**config.mk**
```make
export PLATFORM = asap7
export DESIGN_NAME = systolic_feeder_3by3
export DESIGN_NICKNAME = d
export VERILOG_FILES = /design/src/rtl/systolic_feeder_3by3.sv
export SDC_FILE = /design/constraint.sdc
export NUM_CORES = 1
export LEC_CHECK = 0
export BUFFER_PORTS_ARGS = -buffer_cell BUFx2_ASAP7_75t_R
export CAP_MARGIN = 30
export CORE_ASPECT_RATIO = 0.5
export CORE_UTILIZATION = 63
export CORNER = TC
export DETAILED_ROUTE_END_ITERATION = 16
export PLACE_DENSITY = 0.88
export SLEW_MARGIN = 0
export SYNTH_ARGS = -nofsm -noshare
export SYNTH_HDL_FRONTEND = slang
export SYNTH_SLANG_ARGS = --single-unit
```
**constraint.sdc**
```tcl
# times in ps, capacitances in fF
create_clock -name clk -period 520 [get_ports clk]
set_input_delay 104 -clock clk [delete_from_list [all_inputs] [get_ports clk]]
set_output_delay 104 -clock clk [all_outputs]
set_load 0.5 [all_outputs]
```
**src/rtl/systolic_feeder_3by3.sv**
```systemverilog
//------------------------------------------------------------------------------
// Module  : systolic_feeder_3by3
// Brief   : Latches a 4x4 matrix and streams three skewed rows into a 3x3
//           systolic array. Optional macro FEEDER_PIPE_OUT_EN adds an output
//           register stage on left1/2/3, valid and done.
// Revision: 1.0 - initial release
//------------------------------------------------------------------------------
`default_nettype none

module systolic_feeder_3by3 #(
  parameter int DW   = 8,
  parameter int NCYC = 10
) (
  input  logic             clk,
  input  logic             rst,
  input  logic             start,
  input  logic [16*DW-1:0] a_flat,
  output logic [DW-1:0]    left1,
  output logic [DW-1:0]    left2,
  output logic [DW-1:0]    left3,
  output logic             valid,
  output logic             busy,
  output logic             done
);

  typedef enum logic [0:0] {
    S_IDLE   = 1'b0,
    S_STREAM = 1'b1
  } state_t;

  localparam logic [3:0] C_TLAST = 4'(NCYC - 1);

  state_t             r_state, w_state_nxt;
  logic [3:0]         r_t, w_t_nxt;
  logic [16*DW-1:0]   r_mat, w_mat_nxt;
  logic               w_done_nxt;
  logic               w_stream_nxt;
  logic [DW-1:0]      w_left_nxt [3];
  logic [DW-1:0]      r_left [3];
  logic               r_valid;
  logic               r_busy;
  logic               r_done;

  // Element j of row stream k: row k+1 reversed, then row k reversed.
  function automatic logic [DW-1:0] seq_val(input logic [16*DW-1:0] m,
                                            input int k, input int j);
    int row;
    int col;
    row = (j < 4) ? k + 1 : k;
    col = (j < 4) ? 4 - j : 8 - j;
    return m[((row - 1) * 4 + col - 1) * DW +: DW];
  endfunction

  always_comb begin
    w_state_nxt = r_state;
    w_t_nxt     = r_t;
    w_mat_nxt   = r_mat;
    w_done_nxt  = 1'b0;
    case (r_state)
      S_IDLE: begin
        if (start) begin
          w_state_nxt = S_STREAM;
          w_t_nxt     = '0;
          w_mat_nxt   = a_flat;
        end
      end
      S_STREAM: begin
        if (r_t == C_TLAST) begin
          w_done_nxt = 1'b1;
          w_t_nxt    = '0;
          // A start on the last cycle chains straight into the next frame.
          if (start) w_mat_nxt = a_flat;
          else       w_state_nxt = S_IDLE;
        end else begin
          w_t_nxt = r_t + 4'd1;
        end
      end
      default: w_state_nxt = S_IDLE;
    endcase
  end

  assign w_stream_nxt = (w_state_nxt == S_STREAM);

  // Outputs are computed from next-state values so they register in step with t.
  always_comb begin
    for (int k = 0; k < 3; k++) begin
      w_left_nxt[k] = '0;
      if (w_stream_nxt && int'(w_t_nxt) >= k && int'(w_t_nxt) <= k + 7)
        w_left_nxt[k] = seq_val(w_mat_nxt, k + 1, int'(w_t_nxt) - k);
    end
  end

  always_ff @(posedge clk) begin
    if (rst) begin
      r_state <= S_IDLE;
      r_t     <= '0;
      r_mat   <= '0;
      r_valid <= 1'b0;
      r_busy  <= 1'b0;
      r_done  <= 1'b0;
      for (int k = 0; k < 3; k++) r_left[k] <= '0;
    end else begin
      r_state <= w_state_nxt;
      r_t     <= w_t_nxt;
      r_mat   <= w_mat_nxt;
      r_valid <= w_stream_nxt;
      r_busy  <= w_stream_nxt;
      r_done  <= w_done_nxt;
      for (int k = 0; k < 3; k++) r_left[k] <= w_left_nxt[k];
    end
  end

`ifdef FEEDER_PIPE_OUT_EN
  logic [DW-1:0] r_pipe_left [3];
  logic          r_pipe_valid;
  logic          r_pipe_done;

  always_ff @(posedge clk) begin
    if (rst) begin
      r_pipe_valid <= 1'b0;
      r_pipe_done  <= 1'b0;
      for (int k = 0; k < 3; k++) r_pipe_left[k] <= '0;
    end else begin
      r_pipe_valid <= r_valid;
      r_pipe_done  <= r_done;
      for (int k = 0; k < 3; k++) r_pipe_left[k] <= r_left[k];
    end
  end

  assign left1 = r_pipe_left[0];
  assign left2 = r_pipe_left[1];
  assign left3 = r_pipe_left[2];
  assign valid = r_pipe_valid;
  assign done  = r_pipe_done;
`else
  assign left1 = r_left[0];
  assign left2 = r_left[1];
  assign left3 = r_left[2];
  assign valid = r_valid;
  assign done  = r_done;
`endif

  assign busy = r_busy;

endmodule

`default_nettype wire

```
# [Yosys cells after proc, flatten, opt, wreduce, memory -nomap -nowiden]
# Memory sizes are Yosys's and may differ from the RTL's.
# Index checks and enable logic that the tools add are counted.
[totals] reg_bits=134 ramBits=24 out_inout_bits=27 n_memories=1
[classes] n_addsub=18 order_cmp=8 eq_ne=1 n_shift=3 muxes=25 n_bitwise=4 n_reduce_logical=6
[mem_list] name="r_left" depth=3 word_bits=8 rd=3 rd_ports_with_merged_regs=0 write_ports=3 line="39" text="logic [DW-1:0] r_left [3];"
[ops] operator="variable part select 128 x 32 -> 8 bit" count=3
[ops] operator="two-way mux 128 bit" count=2
[ops] operator="one-hot mux 128 bit (2 select lines)" count=1
[ops] operator="two-way mux 29 bit" count=3
[ops] operator="subtractor 29 x 2 -> 29 bit, second input constant" count=3
[ops] operator="adder 5 x 29 -> 29 bit" count=2
[ops] operator="two-way mux 8 bit" count=6
[ops] operator="adder 6 x 29 -> 29 bit" count=1
[ops] operator="subtractor 4 x 5 -> 6 bit, first input constant" count=2
[ops] operator="subtractor 5 x 5 -> 6 bit, first input constant" count=2
[ops] operator="less-than comparator 5 x 4 -> 1 bit, second input constant" count=2
[ops] operator="<= comparator 4 bit, second input constant" count=2
[ops] operator="two-way mux 4 bit" count=2
[ops] operator="one-hot mux 4 bit (2 select lines)" count=1
[ops] operator="two-way mux 1 bit" count=7
[ops] operator="subtractor 2 x 1 -> 3 bit, second input constant" count=2
[ops] operator="logical AND 1 bit" count=5
[ops] operator="subtractor 3 x 4 -> 5 bit, first input constant" count=1
[ops] operator="subtractor 4 x 1 -> 5 bit, second input constant" count=1
[ops] operator="subtractor 4 x 2 -> 5 bit, second input constant" count=1
[ops] operator="subtractor 4 x 4 -> 5 bit, first input constant" count=1
[ops] operator="adder 4 x 1 -> 4 bit, second input constant" count=1
[ops] operator="== test 4 bit, second input constant" count=1
[ops] operator="greater-or-equal comparator 4 x 1 -> 1 bit, second input constant" count=1
[ops] operator="10 further kinds" count=12

# [Depth between registers and ports, before layout]
[logic_depth] word_depth=12 depth_mapped=11 depth_no_buf=8

# [Worst setup path after synthesis]
# OpenSTA, ideal clock, no wires.
[synth_timing] path_type="input -> register" from="input port start" to="memory r_left[2][0], in the netlist r_left[0][16]" setup_time_ps=20.8 arrival_ps=329.9 t_required_ps=499.2 setup_slack_ps=169.3 path_stages=8 path_buffers=1 path_cell_list="INVx1 > AND3x1 > AOI211x1 > AND2x2 > XNOR2x2 > OR3x1 > BUFx2 > OAI22x1"
[synth_rtl] element="start: declaration" line="16" text="input logic start,"
[synth_rtl] element="end: declaration" line="39"

==> results.cfg <==
[critical_path]
critPathLaunchType = flop
cp_max_fo = 44
cp_data_required_time_ps = 593
critPathCaptureType = flop
arrival_ps = 539
crit_type = flop to flop

[sta]
max_freq_ghz = 2.15
period_share_pct = 89.6
setup_violations = 0
final.setup.tns_ps = 0
rsz0062_at_grt = no
slew_viol_final = 0
finalHoldViolations = 0
worst_pin_slew_ps = 196
finalClockSkew_ps = 5.77
post-route-min-period_ps = 466
maxSlewHeadroom_pct = 38.8

[placed_design]
gp_congestion = 0.599
place_area_sq_um = 147
dp_hpwl_um = 2440
place.port_buffers = 157

[cells_and_area]
n_fill_cell = 1092
area_delta_synth_final_pct = 10.4
nNetsFinal = 1339
fin_area_sq_um = 153
n_antenna_cell = 0
drive_above_1_share_pct = 38.8

[power]
p_seq_share_pct = 41.5
power_density_mw_per_mm2 = 6290
ir_drop_v = 0.00292
leakage_nw = 133
p_clk_share_pct = 35.3
p_sw_w = 0.000265
p_sw_share_pct = 27.6
p_comb_share_pct = 23.2
p_int_w = 0.000697

[grt]
use_m2_pct = 33.7
grt_pass1_vias = 10400
grt.busiest_layer = M2
grt_overflow = 0
grt_use_m3_pct = 28.0
grt_max_degree = 60
grtUsageTotal_pct = 14.6
grt_pass1_wl_um = 5300
use_m4_pct = 4.02

[outcome]
status = finished, final reports clean

[run]
cap_violations = 0

[clock_tree]
cts_sinks = 158
insertion_delay_ps = 87
ctsResizeCount = 0
postCtsSetupBuffers = 0
h-tree-depth = 4
cts_tree = built
clock_path_buffers = 2
postCtsHoldBufs = 0
cts_made_buffers = 17
cts_root_buf = BUFx4
clkTransAtPathRegs_ps = 16

[synth]
synth_nets = 1235
netlist_instances = 1104
synth_top_area_share_pct = 33.2
yosys_warnings = 2
synth_largest_area_cell = DFFHQNx1
yosys-top-cells-area = DFFHQNx1, NOR2x1, OA21x2
syn-cell-area_sq_um = 139
synth.distinct_cells = 36
async_flop_share_pct = 0
synth.most_common_cell = DFFHQNx1
synth.top_cells.by_count = DFFHQNx1, NOR2x1, BUFx2, INVx1, NAND2x1
synth_ff_type = DFFHQNx1
yosys_register_bits = 158
ys_seq_area_share_pct = 33.2
syn_area_per_cell_sq_um = 0.126

[route]
wl_per_cell_um = 2.66
drt_iter0_drc = 374
drcViolationCount = 0
first_pass_iters = 4
vias = 11400
viasPerCell = 8.76
routed_wl_um = 3450
drtAntennaViolNets = 0

[floorplan]
coreArea_sq_um = 215
start_util_pct = 64.5
dieArea_sq_um = 287
fp.dieH_um = 12.5
rows = 38
die_w_um = 23.0
ios = 158

[worst_hold_path]
min_path_type = input pin to flop
-- per-layer routing --
metal | wire, um | up-vias | part of all wire (%)
M1 | - | 4152 | -
M5 | 181 | 6 | 5.2
M4 | 495 | 192 | 14
M2 | 1180 | 5892 | 34
M6 | 2 | 0 | 0.058
M3 | 1590 | 1110 | 46
M7 | 0 | - | 0
-- cell usage in the layout, fill, tap and decap left out, types with 10 or more instances in the layout --
master,n
DFFHQNx1,158
BUFx2,158
NOR2x1,98
INVx1,80
NAND2x1,80
AND2x2,77
OA21x2,71
AO21x1,56
OA211x2,55
OR3x1,42
AOI21x1,38
AO22x1,37
AND3x1,35
AO32x1,32
AOI22x1,25
AO221x1,23
BUFx10,22
BUFx3,22
OR2x2,17
OAI21x1,11
OAI22x1,10
-- worst paths after layout --
path,start,endpoint,slack (ps),cells after the start
worst min register to register,r_mat[120],r_mat[120],66,2
worst min-delay path,a_flat[67],r_mat[67],44,3
worst max register to register,r_t[1],r_left[0][15],54,9
worst max-delay path,r_t[1],r_left[0][15],54,9
-- power groups by stage --
stage	Sequential [W]	Combinational, W	Clock, W
3_5_place_dp	0.000410	0.000219	0
3_3_place_gp	0.000410	0.000217	0
5_1_grt	0.000400	0.000232	0.000352
6_report	0.000399	0.000224	0.000340
2_1_floorplan	0.000409	0.000181	0
4_1_cts	0.000400	0.000220	0.000339
-- critical path, cell delays in order, from the launching register on --
cell and delay [ps]:
DFFHQNx1 84, INVx2 44, OR4x1 45, BUFx3 32, AO21x2 52, BUFx6f 41, OA21x2 50, AOI22x1 17
AND3x1 30, OA31x2 29
-- sequential cells by signal, summed over array words and instances, names as in the netlist --
signal,count
r_mat,128
r_left,24
r_t,4
busy,1
done,1
-- stage by stage --
stage | power [W] | std cells | utilization [%] | hold WS [ps] | setup slack (ps)
finish | 0.000963 | 1296 | 71.2 | 44.0 | 54.3
global route | 0.000983 | 1296 | 71.2 | 41.1 | 51.6
CTS | 0.000959 | 1295 | 71.0 | 41.9 | 76.9
detailed placement | 0.000629 | 1264 | 68.5 | 65.5 | 42.3
global placement | 0.000627 | 1264 | 68.5 | 65.0 | 49.0
floorplan | 0.000589 | 1104 | - | 62.6 | 169
-- area by class of cell --
cell class	count	area [sq um]	area share, %
clock buffers	30	5.32	3.47
clock inverters	1	0.0729	0.0476
inverters	84	3.73	2.44
multi-input cells	763	81.3	53.1
flip-flops and latches	158	46.1	30.1
well taps	76	2.22	1.45
repair buffers	184	14.5	9.44
-- cell families (layout without fill, tap and decap cells) --
group / after synthesis / in the layout / synth area share (%)
AOI/OAI and AO/OA: 398 / 398 / 35.1
and+or+nand+nor: 363 / 363 / 23.3
buffers and inverters: 183 / 299 / 8.24
DFF: 158 / 158 / 33.2
xor gates and xnor gates: 2 / 2 / 0.231
(Power assumes the default switching activity.)
